===== src/rtl/inst_fetch_ctrl_if.sv =====
// Fetch-stage bus bundle: PC register link, instruction-memory request/response
// and the IF/ID handoff. The master side is the fetch controller.
interface inst_fetch_ctrl_if;
    logic [31:0] pc_cur;
    logic        pc_en;
    logic        flush;

    logic        imem_req_valid;
    logic        imem_req_ready;
    logic [31:0] imem_req_addr;
    logic        imem_resp_valid;
    logic [31:0] imem_resp_data;

    logic        id_valid;
    logic        id_ready;
    logic [31:0] id_inst;
    logic [31:0] id_pc;

    modport master (
        input  pc_cur,
        input  flush,
        input  imem_req_ready,
        input  imem_resp_valid,
        input  imem_resp_data,
        input  id_ready,
        output pc_en,
        output imem_req_valid,
        output imem_req_addr,
        output id_valid,
        output id_inst,
        output id_pc
    );

    modport slave (
        output pc_cur,
        output flush,
        output imem_req_ready,
        output imem_resp_valid,
        output imem_resp_data,
        output id_ready,
        input  pc_en,
        input  imem_req_valid,
        input  imem_req_addr,
        input  id_valid,
        input  id_inst,
        input  id_pc
    );
endinterface


===== src/rtl/inst_fetch_ctrl.sv =====
// Fetch-stage controller. Issues in-order instruction-memory reads at the
// current PC, tracks them in a small queue of {pc, inst, filled} entries and
// hands completed pairs to decode. A flush empties the queue and remembers how
// many responses are still owed so they can be thrown away when they arrive.
module inst_fetch_ctrl #(
    parameter int DEPTH = 2,
    parameter int PTR_W = 1
) (
    input  logic              clk,
    input  logic              rst,
    inst_fetch_ctrl_if.master bus
);

    localparam logic [PTR_W:0] DEPTH_P = DEPTH;
    localparam logic [PTR_W:0] ONE_P   = 1;

    logic [31:0]      ent_pc   [DEPTH];
    logic [31:0]      ent_inst [DEPTH];
    logic [DEPTH-1:0] ent_filled;

    // Extra MSB on each pointer separates full from empty.
    logic [PTR_W:0]   alloc_ptr;
    logic [PTR_W:0]   fill_ptr;
    logic [PTR_W:0]   rd_ptr;
    logic [PTR_W:0]   drop_cnt;

    logic [PTR_W:0]   occupancy;
    logic [PTR_W:0]   unfilled;
    logic [PTR_W:0]   drop_occ;
    logic [PTR_W:0]   drop_sum;
    logic [PTR_W:0]   drop_flush;
    logic [PTR_W-1:0] alloc_idx;
    logic [PTR_W-1:0] fill_idx;
    logic [PTR_W-1:0] rd_idx;
    logic             req_ok;
    logic             issue;
    logic             fill;
    logic             drop;
    logic             head_valid;
    logic             pop;

    // Queue bookkeeping and handshake qualifiers, all from registered state.
    always_comb begin
        alloc_idx  = alloc_ptr[PTR_W-1:0];
        fill_idx   = fill_ptr[PTR_W-1:0];
        rd_idx     = rd_ptr[PTR_W-1:0];
        occupancy  = alloc_ptr - rd_ptr;
        unfilled   = alloc_ptr - fill_ptr;
        // Stale responses still occupy memory-side slots, so they count
        // against the request budget until they have drained.
        drop_occ   = drop_cnt + occupancy;
        req_ok     = rst & ~bus.flush & (occupancy < DEPTH_P) & (drop_occ < DEPTH_P);
        issue      = req_ok & bus.imem_req_ready;
        drop       = bus.imem_resp_valid & (drop_cnt != '0);
        fill       = bus.imem_resp_valid & (drop_cnt == '0) & (unfilled != '0);
        head_valid = (occupancy != '0) & ent_filled[rd_idx];
        pop        = head_valid & bus.id_ready;
        // On flush every unfilled entry becomes a stale response; one arriving
        // in the flush cycle itself is the oldest of those and is consumed now.
        drop_sum   = drop_cnt + unfilled;
        drop_flush = drop_sum;
        if (bus.imem_resp_valid && (drop_sum != '0)) begin
            drop_flush = drop_sum - ONE_P;
        end
    end

    assign bus.imem_req_valid = req_ok;
    assign bus.imem_req_addr  = bus.pc_cur;
    // The flush cycle also advances the PC so it can load the redirect target.
    assign bus.pc_en          = issue | (bus.flush & rst);
    assign bus.id_valid       = head_valid;
    assign bus.id_inst        = ent_inst[rd_idx];
    assign bus.id_pc          = ent_pc[rd_idx];

    // Pointer, drop counter and entry updates; flush overrides issue/fill/pop.
    always_ff @(posedge clk) begin
        if (!rst) begin
            alloc_ptr  <= '0;
            fill_ptr   <= '0;
            rd_ptr     <= '0;
            drop_cnt   <= '0;
            ent_filled <= '0;
            for (int i = 0; i < DEPTH; i++) begin
                ent_pc[i]   <= '0;
                ent_inst[i] <= '0;
            end
        end else if (bus.flush) begin
            alloc_ptr  <= '0;
            fill_ptr   <= '0;
            rd_ptr     <= '0;
            ent_filled <= '0;
            drop_cnt   <= drop_flush;
        end else begin
            // Issue and fill never target the same slot: that would need
            // DEPTH unfilled entries, which already blocks issue.
            if (issue) begin
                ent_pc[alloc_idx]     <= bus.pc_cur;
                ent_filled[alloc_idx] <= 1'b0;
                alloc_ptr             <= alloc_ptr + ONE_P;
            end
            if (fill) begin
                ent_inst[fill_idx]   <= bus.imem_resp_data;
                ent_filled[fill_idx] <= 1'b1;
                fill_ptr             <= fill_ptr + ONE_P;
            end
            if (pop) begin
                rd_ptr <= rd_ptr + ONE_P;
            end
            if (drop) begin
                drop_cnt <= drop_cnt - ONE_P;
            end
        end
    end

    // A response nobody is waiting for is ignored by the logic above.
    resp_expected_a : assert property (@(posedge clk) disable iff (!rst)
        bus.imem_resp_valid |-> ((drop_cnt != '0) || (unfilled != '0)));

endmodule

===== src/flat_wrapper.sv =====
// flat-port wrapper written by rule: the top's interface ports become plain ports
module inst_fetch_ctrl_flat 
#(
    parameter int DEPTH = 2,
    parameter int PTR_W = 1
)
  (clk, rst, bus_pc_cur, bus_flush, bus_imem_req_ready, bus_imem_resp_valid, bus_imem_resp_data, bus_id_ready, bus_pc_en, bus_imem_req_valid, bus_imem_req_addr, bus_id_valid, bus_id_inst, bus_id_pc);
  inst_fetch_ctrl_if bus_i ();
  input  logic clk;
  input  logic rst;
  input wire logic [$bits(bus_i.pc_cur)-1:0] bus_pc_cur;
  input wire logic [$bits(bus_i.flush)-1:0] bus_flush;
  input wire logic [$bits(bus_i.imem_req_ready)-1:0] bus_imem_req_ready;
  input wire logic [$bits(bus_i.imem_resp_valid)-1:0] bus_imem_resp_valid;
  input wire logic [$bits(bus_i.imem_resp_data)-1:0] bus_imem_resp_data;
  input wire logic [$bits(bus_i.id_ready)-1:0] bus_id_ready;
  output wire logic [$bits(bus_i.pc_en)-1:0] bus_pc_en;
  output wire logic [$bits(bus_i.imem_req_valid)-1:0] bus_imem_req_valid;
  output wire logic [$bits(bus_i.imem_req_addr)-1:0] bus_imem_req_addr;
  output wire logic [$bits(bus_i.id_valid)-1:0] bus_id_valid;
  output wire logic [$bits(bus_i.id_inst)-1:0] bus_id_inst;
  output wire logic [$bits(bus_i.id_pc)-1:0] bus_id_pc;
  assign bus_i.pc_cur = bus_pc_cur;
  assign bus_i.flush = bus_flush;
  assign bus_i.imem_req_ready = bus_imem_req_ready;
  assign bus_i.imem_resp_valid = bus_imem_resp_valid;
  assign bus_i.imem_resp_data = bus_imem_resp_data;
  assign bus_i.id_ready = bus_id_ready;
  assign bus_pc_en = bus_i.pc_en;
  assign bus_imem_req_valid = bus_i.imem_req_valid;
  assign bus_imem_req_addr = bus_i.imem_req_addr;
  assign bus_id_valid = bus_i.id_valid;
  assign bus_id_inst = bus_i.id_inst;
  assign bus_id_pc = bus_i.id_pc;
  inst_fetch_ctrl #(.DEPTH(DEPTH), .PTR_W(PTR_W)) u_core (.clk(clk), .rst(rst), .bus(bus_i));
endmodule

===== config.mk =====
export PLATFORM = asap7
export DESIGN_NAME = inst_fetch_ctrl_flat
export DESIGN_NICKNAME = d
export VERILOG_FILES = /design/src/rtl/inst_fetch_ctrl_if.sv /design/src/rtl/inst_fetch_ctrl.sv /design/src/flat_wrapper.sv
export SDC_FILE = /design/constraint.sdc
export NUM_CORES = 1
export LEC_CHECK = 0
export BUFFER_PORTS_ARGS = -buffer_cell BUFx4_ASAP7_75t_R
export CAP_MARGIN = 20
export CORE_MARGIN = 1.2
export CORE_UTILIZATION = 35
export CORNER = TC
export DETAILED_ROUTE_END_ITERATION = 12
export GPL_ROUTABILITY_DRIVEN = 0
export MAX_ROUTING_LAYER = M5
export PLACE_DENSITY_LB_ADDON = 0.3
export SLEW_MARGIN = 20
export SYNTH_ARGS = -nofsm -noshare
export SYNTH_HDL_FRONTEND = slang
export SYNTH_SLANG_ARGS = --single-unit

===== constraint.sdc =====
# times in ps, capacitances in fF
create_clock -name clk -period 810 [get_ports clk]
set_input_delay 81 -clock clk [delete_from_list [all_inputs] [get_ports clk]]
set_output_delay 81 -clock clk [all_outputs]
set_load 5 [all_outputs]

===== asap7_excerpts/config.mk =====
# From asap7/config.mk (excerpt)
# The design's config.mk overrides what is set with ?=.
export DONT_USE_CELLS          = *x1p*_ASAP7* *xp*_ASAP7*
export DONT_USE_CELLS          += SDF* ICG*
export PLACE_DENSITY ?= 0.60
export MIN_ROUTING_LAYER       ?= M2
export MIN_CLK_ROUTING_LAYER   ?= M4
export MAX_ROUTING_LAYER       ?= M7

===== asap7_excerpts/tech.lef =====
# From asap7/lef/asap7_tech_1x_201209.lef (excerpt)
LAYER M1
  TYPE ROUTING ;
  DIRECTION VERTICAL ;
  PITCH 0.036 ;
  WIDTH 0.018 ;
END M1
LAYER M2
  TYPE ROUTING ;
  DIRECTION HORIZONTAL ;
  WIDTH 0.018 ;
  PITCH 0.045 0.036 ;
END M2
LAYER M3
  TYPE ROUTING ;
  DIRECTION VERTICAL ;
  PITCH 0.036 ;
  WIDTH 0.018 ;
END M3
LAYER M4
  TYPE ROUTING ;
  DIRECTION HORIZONTAL ;
  PITCH 0.048 ;
  WIDTH 0.024 ;
END M4
LAYER M5
  TYPE ROUTING ;
  DIRECTION VERTICAL ;
  PITCH 0.048 ;
  WIDTH 0.024 ;
END M5
LAYER M6
  TYPE ROUTING ;
  DIRECTION HORIZONTAL ;
  PITCH 0.064 ;
  WIDTH 0.032 ;
END M6
LAYER M7
  TYPE ROUTING ;
  DIRECTION VERTICAL ;
  PITCH 0.064 ;
  WIDTH 0.032 ;
  TYPE ROUTING ;
  DIRECTION VERTICAL ;
END M7
# From asap7/lef/asap7sc7p5t_28_R_1x_220121a.lef (excerpt)
SITE asap7sc7p5t
  CLASS CORE ;
  SIZE 0.054 BY 0.270 ;
END asap7sc7p5t

===== asap7_excerpts/setRC.tcl =====
# From asap7/setRC.tcl (excerpt)
# kohm/um and fF/um, for estimates until the routed wires are extracted.
set_layer_rc -layer M2 -resistance 4.62311E-02 -capacitance 1.84542E-01
set_layer_rc -layer M3 -resistance 3.63251E-02 -capacitance 1.53955E-01
set_layer_rc -layer M4 -resistance 2.03083E-02 -capacitance 1.89434E-01
set_layer_rc -layer M5 -resistance 1.93005E-02 -capacitance 1.71593E-01
set_layer_rc -layer M6 -resistance 1.18619E-02 -capacitance 1.76146E-01
set_layer_rc -layer M7 -resistance 1.25311E-02 -capacitance 1.47030E-01
set_wire_rc -signal -resistance 3.23151E-02 -capacitance 1.73323E-01
set_wire_rc -clock -resistance 5.13971E-02 -capacitance 1.44549E-01

===== asap7_excerpts/cells.lib =====
/* An excerpt, not the whole library; the values are those that the flow read. Cells: for some kinds
   of gate, the type with the most instances after synthesis (run 1). Some cells of the worst setup
   path after layout (run 1) are included. Some of that path's arcs have their delay table, with
   only the index points near the path's slews and loads. Where several tables fit an arc's edges,
   the slowest sets its delay; tables that set no delay on this path are left out. All files have
   the units and conditions of the first. Everything else is left out. */
/* asap7/lib/NLDM/asap7sc7p5t_INVBUF_RVT_TT_nldm_220122.lib.gz */
library (asap7sc7p5t_INVBUF_RVT_TT_nldm_211120) {
  delay_model : table_lookup;
  capacitive_load_unit (1,ff);
  leakage_power_unit : "1pW";
  time_unit : "1ps";
  voltage_unit : "1V";
  nom_temperature : 25;
  nom_voltage : 0.7;
  operating_conditions (PVT_0P7V_25C) {
    process : 1;
    temperature : 25;
    voltage : 0.7;
  }
  lu_table_template (delay_template_7x7_x1) {
    variable_1 : input_net_transition;
    variable_2 : total_output_net_capacitance;
  }
  cell (BUFx2_ASAP7_75t_R) {
    area : 0.0729;
    leakage_power () {
      value : 136.426;
    }
    pin (Y) {
      direction : output;
      function : "A";
    }
    pin (A) {
      direction : input;
      capacitance : 0.534279;
      rise_capacitance : 0.534279;
      fall_capacitance : 0.53423;
    }
  }
  cell (BUFx4_ASAP7_75t_R) {
    area : 0.10206;
    pin (Y) {
      direction : output;
      function : "A";
      timing () {
        related_pin : "A";
        timing_sense : positive_unate;
        timing_type : combinational;
        cell_rise (delay_template_7x7_x1) {
          index_1 ("10, 20");
          index_2 ("2.88, 5.76");
          values ( \
            "25.4088, 29.4016", \
            "28.9771, 32.7854" \
          );
        }
      }
    }
    pin (A) {
      direction : input;
      capacitance : 0.538751;
      rise_capacitance : 0.538751;
      fall_capacitance : 0.538594;
    }
  }
  cell (BUFx6f_ASAP7_75t_R) {
    area : 0.1458;
    pin (Y) {
      direction : output;
      function : "A";
      timing () {
        related_pin : "A";
        timing_sense : positive_unate;
        timing_type : combinational;
        cell_fall (delay_template_7x7_x1) {
          index_1 ("40, 80");
          index_2 ("46.08, 92.16");
          values ( \
            "53.0502, 78.4474", \
            "61.9839, 87.2891" \
          );
        }
      }
    }
    pin (A) {
      direction : input;
      capacitance : 1.20287;
      rise_capacitance : 1.20169;
      fall_capacitance : 1.20287;
    }
  }
  cell (INVx1_ASAP7_75t_R) {
    area : 0.04374;
    leakage_power () {
      value : 51.1588;
    }
    pin (Y) {
      direction : output;
      function : "!A";
    }
    pin (A) {
      direction : input;
      capacitance : 0.619928;
      rise_capacitance : 0.619928;
      fall_capacitance : 0.619647;
    }
  }
}
/* asap7/lib/NLDM/asap7sc7p5t_OA_RVT_TT_nldm_211120.lib.gz */
library (asap7sc7p5t_OA_RVT_TT_nldm_211120) {
  lu_table_template (delay_template_7x7_x1) {
    variable_1 : input_net_transition;
    variable_2 : total_output_net_capacitance;
  }
  cell (OA21x2_ASAP7_75t_R) {
    area : 0.10206;
    pin (Y) {
      direction : output;
      function : "(A1 * B) + (A2 * B)";
      timing () {
        related_pin : "B";
        timing_sense : positive_unate;
        timing_type : combinational;
        when : "(A1 * !A2)";
        cell_rise (delay_template_7x7_x1) {
          index_1 ("20, 40");
          index_2 ("1.44, 2.88");
          values ( \
            "25.2324, 28.9025", \
            "29.2952, 33.0099" \
          );
        }
      }
    }
    pin (A1) {
      direction : input;
      capacitance : 0.554684;
      rise_capacitance : 0.547145;
      fall_capacitance : 0.554684;
    }
    pin (A2) {
      direction : input;
      capacitance : 0.584891;
      rise_capacitance : 0.583924;
      fall_capacitance : 0.584891;
    }
    pin (B) {
      direction : input;
      capacitance : 0.572654;
      rise_capacitance : 0.572654;
      fall_capacitance : 0.565111;
    }
  }
}
/* asap7/lib/NLDM/asap7sc7p5t_SEQ_RVT_TT_nldm_220123.lib */
library (asap7sc7p5t_SEQ_RVT_TT_nldm_220123) {
  lu_table_template (delay_template_7x7) {
    variable_1 : input_net_transition;
    variable_2 : total_output_net_capacitance;
  }
  cell (DFFHQNx1_ASAP7_75t_R) {
    area : 0.2916;
    leakage_power () {
      value : 229.737;
    }
    pin (QN) {
      direction : output;
      function : "IQN";
    }
    pin (CLK) {
      direction : input;
      capacitance : 0.474736;
      rise_capacitance : 0.474467;
      fall_capacitance : 0.474736;
    }
    pin (D) {
      direction : input;
      capacitance : 0.558822;
      rise_capacitance : 0.558822;
      fall_capacitance : 0.555706;
    }
    ff (IQN,IQNN) {
      clocked_on : "CLK";
      next_state : "!D";
    }
  }
  cell (DFFHQNx3_ASAP7_75t_R) {
    area : 0.32076;
    pin (QN) {
      direction : output;
      function : "IQN";
      timing () {
        related_pin : "CLK";
        timing_sense : non_unate;
        timing_type : rising_edge;
        cell_fall (delay_template_7x7) {
          index_1 ("10, 20");
          index_2 ("2.88, 5.76, 11.52, 23.04");
          values ( \
            "72.3184, 80.1993, 92.085, 109.699", \
            "75.6469, 83.527, 95.4134, 113.024" \
          );
        }
      }
    }
    pin (CLK) {
      direction : input;
      capacitance : 0.475262;
      rise_capacitance : 0.475262;
      fall_capacitance : 0.474992;
    }
    pin (D) {
      direction : input;
      capacitance : 0.55868;
      rise_capacitance : 0.55868;
      fall_capacitance : 0.555974;
    }
    ff (IQN,IQNN) {
      clocked_on : "CLK";
      next_state : "!D";
    }
  }
}
/* asap7/lib/NLDM/asap7sc7p5t_SIMPLE_RVT_TT_nldm_211120.lib.gz */
library (asap7sc7p5t_SIMPLE_RVT_TT_nldm_211120) {
  lu_table_template (delay_template_7x7_x1) {
    variable_1 : input_net_transition;
    variable_2 : total_output_net_capacitance;
  }
  cell (NAND2x1_ASAP7_75t_R) {
    area : 0.08748;
    pin (Y) {
      direction : output;
      function : "(!A) + (!B)";
      timing () {
        related_pin : "B";
        timing_sense : negative_unate;
        timing_type : combinational;
        cell_rise (delay_template_7x7_x1) {
          index_1 ("40, 80, 160");
          index_2 ("0.72, 1.44, 2.88");
          values ( \
            "17.7759, 22.5123, 29.8862", \
            "24.1527, 30.6965, 40.686", \
            "33.4962, 42.2914, 56.0224" \
          );
        }
      }
    }
    pin (A) {
      direction : input;
      capacitance : 0.990183;
      rise_capacitance : 0.990183;
      fall_capacitance : 0.953971;
    }
    pin (B) {
      direction : input;
      capacitance : 0.990331;
      rise_capacitance : 0.988843;
      fall_capacitance : 0.990331;
    }
  }
}

* Use of the excerpt's cells after synthesis (run 1)
** Cells by type
- DFFHQNx1 :: count 139, total area 40.532 um^2
- INVx1 :: count 107, total area 4.680 um^2
- BUFx2 :: count 86, total area 6.269 um^2
- NAND2x1 :: count 68, total area 5.949 um^2
- OA21x2 :: count 67, total area 6.838 um^2
- BUFx6f :: count 7, total area 1.021 um^2
- other types (21) :: count 344, total area 35.429 um^2
- total :: count 818, total area 100.719 um^2

* Cell delays on the worst setup path of the routed design (run 1)
Extracted parasitics: loads include the wires, and delays are computed at the effective capacitance, not at the whole load.
** Launch
- Kind :: register to output
- Clock arrival at the launching flip-flop :: 83.4 ps
** Arcs
- DFFHQNx3 :: arc CLK->QN, edge in and out rise->fall, wire delay to the input 0.0 ps, input transition 15.4 ps, load 10.37 fF, cell delay 90.1 ps
- BUFx6f :: arc A->Y, edge in and out fall->fall, wire delay to the input 0.7 ps, input transition 56.1 ps, load 58.82 fF, cell delay 42.8 ps
- NAND2x1 :: arc B->Y, edge in and out fall->rise, wire delay to the input 45.5 ps, input transition 156.0 ps, load 0.61 fF, cell delay 31.7 ps
- OA21x2 :: arc B->Y, edge in and out rise->rise, wire delay to the input 0.0 ps, input transition 34.1 ps, load 1.08 fF, cell delay 27.1 ps
- BUFx4 :: arc A->Y, edge in and out rise->rise, wire delay to the input 0.2 ps, input transition 15.1 ps, load 5.24 fF, cell delay 30.2 ps
** End of the path
- Arrival :: 352.2 ps
- Required time :: 729.0 ps
- Setup slack :: 376.8 ps

==> results of run 1 <==
[cells by family after synthesis]
logic type	share of synthesized area (%)
compound gates	26.4
simple gates	19.6
buf+inv	12.1
flops	40.2
xor+xnor	1.61
[final cells by class]
type | instances | area, um^2 | area share [%]
Sequential cell | 139 | 40.6 | 33.2
Clock inverter | 7 | 0.904 | 0.740
Timing Repair Buffer | 180 | 19.0 | 15.5
Inverter | 107 | 4.71 | 3.85
Multi-Input combinational cell | 476 | 48.0 | 39.2
Clock buffer | 25 | 5.48 | 4.49
Tap cell | 124 | 3.62 | 2.96
[routing by layer]
metal	up-vias	track usage, %	share of wire [%]
M7	-	-	0
M6	0	-	0
M5	0	2.61	5.1
M4	114	2.10	6.8
M3	327	13.4	45
M2	3828	16.2	43
M1	2870	-	-
[cells in the mapped netlist, drive strengths merged]
master  instances
AO221           2
AO21           69
INV           107
OA21           67
AND4            2
OA211          34
OR3            72
AOI21           1
NOR3            2
AND2            7
AOI221          2
AND3           36
NAND2          69
AOI211          1
BUF            96
OAI21          67
DFFHQN        139
AO32            1
XNOR2           7
NOR2           34
XOR2            3
[registers in the layout, indices dropped and copies added, names as in the netlist, named ones only]
signal and cells:
u_core.alloc_ptr 2, u_core.drop_cnt 2, u_core.ent_filled 2, u_core.fill_ptr 2, u_core.ent_pc 64, u_core.rd_ptr 2
u_core.ent_inst 64
[power by group]
group / switching [mW] / internal (mW)
clock: 0.0886 / 0.147
combinational: 0.0290 / 0.0270
sequential: 0.00285 / 0.209
[through the flow]
step,total power [mW],cell area [um^2],std cells
2_1_floorplan,0.255,101,818
5_1_grt,0.515,122,1058
6_report,0.503,122,1058
3_3_place_gp,0.275,115,1020
3_5_place_dp,0.275,115,1020
4_1_cts,0.507,121,1052
[final timing paths]
check,from,end,cells past startpoint
setup / recovery,register,bus_id_inst[4],4
hold reg to reg,u_core.ent_inst[1][23],u_core.ent_inst[1][23],2
hold / removal,bus_imem_resp_data[15],u_core.ent_inst[0][15],3
setup reg to reg,u_core.alloc_ptr[0],u_core.ent_pc[0][2],6
[tightest hold or removal path, stage by stage]
cell                 delay, ps
BUFx4_ASAP7_75t_R           22
INVx1_ASAP7_75t_R           13
OAI21x1_ASAP7_75t_R         10
==> reports/metrics.yaml, run 1 <==
outcome:
  run_status: "finished, final reports clean"
route:
  route.final.wire_length_um: 2180
  first_pass_iters: 3
  route.detailed.drc: 0
  wl_m2_um: 928
  postRouteAntennaNets: 0
  dr_vias_cell: 6.75
  routed-wl-m3_um: 985
  via_count: 7139
  m4_length_um: 148
  avgRoutedWirePerCell_um: 2.06
  drtIter0Drc: 147
setup_path:
  crit_fanout: 64
  setup.reg_to_reg.worst_slack_ps: 428
  critical_path_data_arrival_time_ps: 352
  crit_type: "register to output port"
  crit_path_cell_trace: "BUFx6f -> NAND2x1 -> OA21x2 -> BUFx4"
  data_required_time_at_the_worst_endpoint_ps: 729
  critPathTopFamily: "flip-flops"
  endpoint_kind: "output port"
  crit_path_max_incr_delay_ps: 90
  critical_path.slowest_cell: "DFFHQNx3_ASAP7_75t_R"
  worstPathBufferInverterCount: 2
  startpoint_class_of_the_critical_path: "register"
global_route:
  grt_remaining_overflow: 0
  grt_max_degree: 66
  grt_first_pass_wirelength_um: 3370
  grtUsageTotal_pct: 9.14
  via_count_of_the_first_global_routing_pass: 6844
cells_and_area:
  number_of_antenna_diodes: 0
  area_delta_synth_final_pct: 21.3
  fin_util_pct: 43.2
  layout.cells.most_common: "BUFx4_ASAP7_75t_R"
  fraction_of_final_layout_cells_with_drive_strength_greater_than_1_pct: 42.0
  layout_common_cells: "169 x BUFx4_ASAP7_75t_R, 137 x DFFHQNx1_ASAP7_75t_R, 106 x INVx1_ASAP7_75t_R"
  final.fill_count: 1462
  design.final.nets: 991
timing:
  number_of_failing_hold_endpoints_at_the_final_stage: 0
  final_period_minus_worst_setup_slack_ps: 433
  timing.max_slew.rel_slack_pct: 24.9
  max_clock_freq_ghz: 2.31
  final-setup-viol-count: 0
  finalClockSkew_ps: 5.52
  hold-worst-slack_ps: 27.6
  worst_pin_slew_ps: 240
  final.period_utilization_pct: 53.5
  postLayoutSetupSlackWorst_ps: 377
  final.setup.tns_ps: 0
  grt_setup_unrepaired: "false"
  final-max-slew-violation-count: 0
logic_synthesis:
  netlist_top_cells_area: "DFFHQNx1_ASAP7_75t_R 40%, OAI21x1_ASAP7_75t_R 7.8%, OA21x2_ASAP7_75t_R 6.8%, OR3x1_ASAP7_75t_R 6.3%, BUFx2_ASAP7_75t_R 6.2%"
  syn_avg_cell_area_um2: 0.123
  yosysTopAreaCell: "DFFHQNx1_ASAP7_75t_R"
  synth.cell_area_um2: 101
  ys_ff_latch: 139
  synth_top_cell_area_share_pct: 40.2
  synthesis.instances: 818
  postSynthNetCount: 888
  synth.yosys.seq_area_share_pct: 40.2
  ys_types: 27
  yosysWarningCount: 1
die:
  initial_core_utilization_pct: 35.6
  core-area_um2: 283
  pin_count: 169
  die_width_um: 19.4
  design.die.area_um2: 375
  rows: 62
  die_h_um: 19.4
clocking:
  clock_tree_from_tritoncts: "built"
  worst_setup_hold_path_clk_slew_ps: 17
  cts_buffer_depth: 2
  number_of_buffers_inserted_for_hold_repair_after_clock_tree_synthesis: 0
  tritoncts.num_buffers: 17
  cts.sinks: 139
  post_cts_resized: 0
  ctsHtreeMaxLevel: 4
  postCtsSetupBuffers: 0
  clock_latency_ps: 84
  cts_root_buf: "BUFx4_ASAP7_75t_R"
job:
  max_cap_viol_count: 0
placement:
  place.port_buffers: 168
  placement.setup.worst_slack_ps: 334
  place.detailed.hpwl_um: 1410
pwr:
  cellPowerDensity_nw_per_um2: 4120
  ir_drop_uv: 1260
  leakage_power_nw: 134
hold_path:
  min-delay-path-class: "input pin to register"
Note: power is estimated with default switching activity, not from simulation.
==> run 2, diff against run 1 <==
==> constraint.sdc (replaced) <==
# times in ps, capacitances in fF
create_clock -name clk -period 430 [get_ports clk]
set_input_delay 43 -clock clk [delete_from_list [all_inputs] [get_ports clk]]
set_output_delay 43 -clock clk [all_outputs]
set_load 5 [all_outputs]
==> run 2 against run 1 <==
Register-to-register slack worse by 350 ps. Clock power up 62%. Non-clock buffer count increased by 74. Utilization increased by 1.5 points. Die area stayed put. Clock skew increased by 1.2 ps.
==> reports/metrics.yaml, run 2 (synthesis results as in run 1) <==
route:
  drtIter0Drc: 190
  first_pass_iters: 4
  postRouteAntennaNets: 0
  dr_vias_cell: 6.58
  m4_length_um: 146
  wl_m2_um: 903
  avgRoutedWirePerCell_um: 1.95
  routed-wl-m3_um: 1040
  route.detailed.drc: 0
  via_count: 7442
  route.final.wire_length_um: 2210
placement:
  place.detailed.hpwl_um: 1420
  placed_cell_area_um2: 115
  place.port_buffers: 168
  placement.setup.worst_slack_ps: 84.0
die:
  die_h_um: 19.4
  design.die.area_um2: 375
  die_width_um: 19.4
  pin_count: 169
  rows: 62
  initial_core_utilization_pct: 35.6
  core-area_um2: 283
timing:
  final-setup-viol-count: 0
  final-max-slew-violation-count: 0
  grt_setup_unrepaired: "false"
  number_of_failing_hold_endpoints_at_the_final_stage: 0
  postLayoutSetupSlackWorst_ps: 18.2
  timing.max_slew.rel_slack_pct: 39.1
  final.period_utilization_pct: 95.8
  final_period_minus_worst_setup_slack_ps: 412
  finalClockSkew_ps: 6.70
  max_clock_freq_ghz: 2.43
  final.setup.tns_ps: 0
  worst_pin_slew_ps: 195
setup_path:
  startpoint_class_of_the_critical_path: "register"
  critical_path.slowest_cell: "DFFHQNx2_ASAP7_75t_R"
  critical_path_data_arrival_time_ps: 369
  crit_type: "register to output port"
  crit_path_max_incr_delay_ps: 77
  data_required_time_at_the_worst_endpoint_ps: 387
  endpoint_kind: "output port"
  crit_path_cell_trace: "INVx1 -> OR3x1 -> AOI221x1 -> BUFx6f -> AO21x1 -> BUFx4"
  crit_fanout: 33
clocking:
  cts_root_buf: "BUFx4_ASAP7_75t_R"
  tritoncts.num_buffers: 17
  clock_tree_from_tritoncts: "built"
  worst_setup_hold_path_clk_slew_ps: 17
  clock_latency_ps: 85
  cts.sinks: 139
  cts_buffer_depth: 2
  postCtsSetupBuffers: 0
  ctsHtreeMaxLevel: 4
pwr:
  cellPowerDensity_nw_per_um2: 7090
  seq_power_share_pct: 44.4
  power.switching_fraction_pct: 26.8
  power_total_mw: 0.897
  leakage_power_nw: 136
  internal_power_mw: 0.656
  pwr-share-clk_pct: 42.6
  switching_power_of_the_nets_mw: 0.241
  ir_drop_uv: 2180
  comb_power_share_pct: 13.0
cells_and_area:
  largest_registers: "u_core.ent_inst (64), u_core.ent_pc (64)"
  final.fill_count: 1468
  layout.cells.most_common: "BUFx4_ASAP7_75t_R"
  area.sequential_um2: 40.6
  fin_util_pct: 44.7
  number_of_antenna_diodes: 0
  layout_common_cells: "169 x BUFx4_ASAP7_75t_R, 137 x DFFHQNx1_ASAP7_75t_R, 106 x INVx1_ASAP7_75t_R"
  area_delta_synth_final_pct: 25.5
  final_cell_area_um2: 126
  design.final.nets: 1065
  fraction_of_final_layout_cells_with_drive_strength_greater_than_1_pct: 46.2
  multi_input_comb_area_um2: 48.0
global_route:
  grt_first_pass_wirelength_um: 3460
  grt_remaining_overflow: 0
  grt_max_degree: 99
  grtUsageTotal_pct: 9.35
  via_count_of_the_first_global_routing_pass: 7190
job:
  max_cap_viol_count: 0
hold_path:
  min-delay-path-class: "input pin to register"
outcome:
  run_status: "finished, final reports clean"
## run 2: power by group through the flow
| stage | logic [mW] | registers, mW | clock network (mW) |
|---|---|---|---|
| 3_3_place_gp | 0.106 | 0.411 | 0 |
| 3_5_place_dp | 0.106 | 0.411 | 0 |
| 4_1_cts | 0.117 | 0.399 | 0.386 |
| 6_report | 0.116 | 0.398 | 0.382 |
| 5_1_grt | 0.121 | 0.398 | 0.398 |
| 2_1_floorplan | 0.0698 | 0.411 | 0 |
## run 2: per-stage QoR
| step | hold slack, ps | cells |
|---|---|---|
| floorplan | 51.2 | 818 |
| global placement | 62.5 | 1028 |
| detailed placement | 62.5 | 1028 |
| CTS | 0.429 | 1131 |
| global route | 1.66 | 1131 |
| finish | 5.29 | 1131 |
## run 2: layout make-up
| class | count | share of cell area [%] |
|---|---|---|
| Clock buffer | 18 | 3.01 |
| Clock inverter | 13 | 1.55 |
| Inverter | 107 | 3.73 |
| Multi-Input combinational cell | 476 | 37.9 |
| Sequential cell | 139 | 32.1 |
| Tap cell | 124 | 2.86 |
| Timing Repair Buffer | 254 | 18.8 |
## run 2: critical path: cells and delay by family, from the launching register on
| family | cells | cell delay (ps) |
|---|---|---|
| AND/OR/NAND/NOR | 1 | 28 |
| buffers and inverters | 3 | 107 |
| AO/OA/AOI/OAI | 2 | 69 |
| flip-flops | 1 | 77 |
## run 2: metal layers
metal / global-route usage (%) / part of all wire (%) / vias up
M6: - / 0 / 0
M7: - / 0 / -
M3: 14.0 / 47 / 358
M4: 2.02 / 6.6 / 114
M1: - / - / 3016
M5: 2.39 / 5.0 / 0
M2: 16.7 / 41 / 3954
## run 2: timing repair
item                      in CTS  in global routing
gates resized for setup        0                  0
hold endpoints to repair      99                  0
hold buffers                  72                  0
## run 2: final timing paths
| path | startpoint | endpoint | slack [ps] | cells past startpoint |
|---|---|---|---|---|
| max | u_core.alloc_ptr[0] | bus_pc_en | 18 | 6 |
| min | bus_imem_resp_data[17] | u_core.ent_inst[0][17] | 5 | 4 |
| max reg2reg | u_core.alloc_ptr[0] | u_core.ent_pc[0][11] | 73 | 6 |
| min reg2reg | u_core.ent_inst[1][3] | u_core.ent_inst[1][3] | 63 | 2 |
==> run 3, diff against run 2 <==
--- a/config.mk
+++ b/config.mk
@@ -7,6 +7,8 @@
 export LEC_CHECK = 0
 export BUFFER_PORTS_ARGS = -buffer_cell BUFx4_ASAP7_75t_R
 export CAP_MARGIN = 20
+export CELL_PAD_IN_SITES_DETAIL_PLACEMENT = 1
+export CELL_PAD_IN_SITES_GLOBAL_PLACEMENT = 1
 export CORE_MARGIN = 1.2
 export CORE_UTILIZATION = 35
 export CORNER = TC
==> run 3 against run 2 <==
Power shrank 3.6%. Largest cell class unchanged. Design area shrank 0.89%. Utilization down 0.40 points. Clock power decreased by 8.4%. Global-route usage increased by 0.57 points. Clock skew fell by 1.1 ps. Largest power group unchanged. Sequential cell count unchanged. Critical endpoint is now bus_id_pc[15]. Final cell count down 0.53%. Via count is 0.13% higher.
==> reports/metrics.yaml, run 3 (synthesis results as in run 1) <==
route:
  first_pass_iters: 4
  drtIter0Drc: 171
  route.detailed.drc: 0
  via_count: 7452
  postRouteAntennaNets: 0
  dr_vias_cell: 6.62
  route.final.wire_length_um: 2320
  avgRoutedWirePerCell_um: 2.06
timing:
  number_of_failing_hold_endpoints_at_the_final_stage: 0
  max_clock_freq_ghz: 2.49
  worst_pin_slew_ps: 217
  final_period_minus_worst_setup_slack_ps: 401
  grt_setup_unrepaired: "false"
  final.setup.tns_ps: 0
  finalClockSkew_ps: 5.56
  postLayoutSetupSlackWorst_ps: 28.7
  final-setup-viol-count: 0
  timing.max_slew.rel_slack_pct: 32.2
  final-max-slew-violation-count: 0
  final.period_utilization_pct: 93.3
clocking:
  post_cts_resized: 0
  tritoncts.num_buffers: 17
  postCtsSetupBuffers: 0
  clock_latency_ps: 83
  cts_buffer_depth: 2
  number_of_buffers_inserted_for_hold_repair_after_clock_tree_synthesis: 67
  worst_setup_hold_path_clk_slew_ps: 17
  clock_tree_from_tritoncts: "built"
  ctsHtreeMaxLevel: 4
  cts_root_buf: "BUFx4_ASAP7_75t_R"
  cts.sinks: 139
placement:
  place.detailed.hpwl_um: 1500
  place.port_buffers: 168
  placement.setup.worst_slack_ps: 105
cells_and_area:
  final.fill_count: 1857
  multi_input_comb_area_um2: 48.0
  fraction_of_final_layout_cells_with_drive_strength_greater_than_1_pct: 45.9
  area_delta_synth_final_pct: 24.4
  design.final.nets: 1060
  area.sequential_um2: 40.6
  number_of_antenna_diodes: 0
  largest_registers: "u_core.ent_inst (64), u_core.ent_pc (64)"
  layout_common_cells: "169 x BUFx4_ASAP7_75t_R, 137 x DFFHQNx1_ASAP7_75t_R, 106 x INVx1_ASAP7_75t_R"
  layout.cells.most_common: "BUFx4_ASAP7_75t_R"
setup_path:
  crit_fanout: 46
  data_required_time_at_the_worst_endpoint_ps: 387
  endpoint_kind: "output port"
  critical_path_data_arrival_time_ps: 358
  startpoint_class_of_the_critical_path: "register"
  crit_type: "register to output port"
die:
  rows: 62
  design.die.area_um2: 375
  pin_count: 169
  core-area_um2: 283
  die_width_um: 19.4
  initial_core_utilization_pct: 35.6
  die_h_um: 19.4
pwr:
  ir_drop_uv: 2110
  leakage_power_nw: 135
  power.switching_fraction_pct: 26.7
  cellPowerDensity_nw_per_um2: 6900
  pwr-share-clk_pct: 40.5
  internal_power_mw: 0.633
  switching_power_of_the_nets_mw: 0.231
  seq_power_share_pct: 46.1
  comb_power_share_pct: 13.4
outcome:
  run_status: "finished, final reports clean"
global_route:
  grtUsageTotal_pct: 9.92
  via_count_of_the_first_global_routing_pass: 7503
  grt_max_degree: 99
  grt_remaining_overflow: 0
  grt_first_pass_wirelength_um: 3660
job:
  max_cap_viol_count: 0
hold_path:
  min-delay-path-class: "input pin to register"
## run 3: changes by cell type in the layout (fill, tap and decap cells not counted), sizes merged
cell	delta
BUF	-5
CKINVDC	-2
INV	+1
## run 3: power groups by stage
stage	clock (mW)	combinational, mW	sequential, mW
global route	0.369	0.122	0.398
floorplan	0	0.0698	0.411
CTS	0.356	0.117	0.399
detailed placement	0	0.107	0.411
global placement	0	0.107	0.411
finish	0.350	0.116	0.399
## run 3: worst paths after layout
check | start | endpoint | slack [ps] | cells past startpoint
worst min-delay path | bus_imem_resp_data[26] | u_core.ent_inst[0][26] | 6 | 4
worst max register to register | u_core.rd_ptr[0] | u_core.ent_pc[0][4] | 105 | 5
worst max-delay path | register | bus_id_pc[15] | 29 | 4
worst min register to register | u_core.ent_inst[1][27] | u_core.ent_inst[1][27] | 63 | 2
## run 3: routing by layer
layer  wire length (um)  GRT usage [%]
M2                  978           17.3
M3                 1100           15.2
M4                  124           2.00
M5                  115           2.60
M6                    0              -
M7                    0              -
## run 3: cell type report
cell class | count | share of cell area, %
inverter | 107 | 3.76
clock inverter | 12 | 1.07
clock buffer | 18 | 2.78
tap | 124 | 2.89
multi-input combinational | 476 | 38.3
sequential | 139 | 32.4
timing repair buffer | 249 | 18.8
## run 3: critical path, cell delays in order (launching register included)
cell                  delay [ps]
DFFHQNx3_ASAP7_75t_R         113
BUFx6f_ASAP7_75t_R            48
NAND2x1_ASAP7_75t_R           28
OA21x2_ASAP7_75t_R            26
BUFx4_ASAP7_75t_R             29
## run 3: stage by stage
step,std cells,util (%),total power [mW],area (um^2),hold slack (ps)
after floorplan,818,-,0.480,101,51.2
after global placement,1028,40.8,0.518,116,62.5
after detailed placement,1028,40.8,0.518,116,62.7
after CTS,1125,44.3,0.872,125,3.66
after global routing,1125,44.3,0.889,125,1.28
final,1125,44.3,0.865,125,6.14
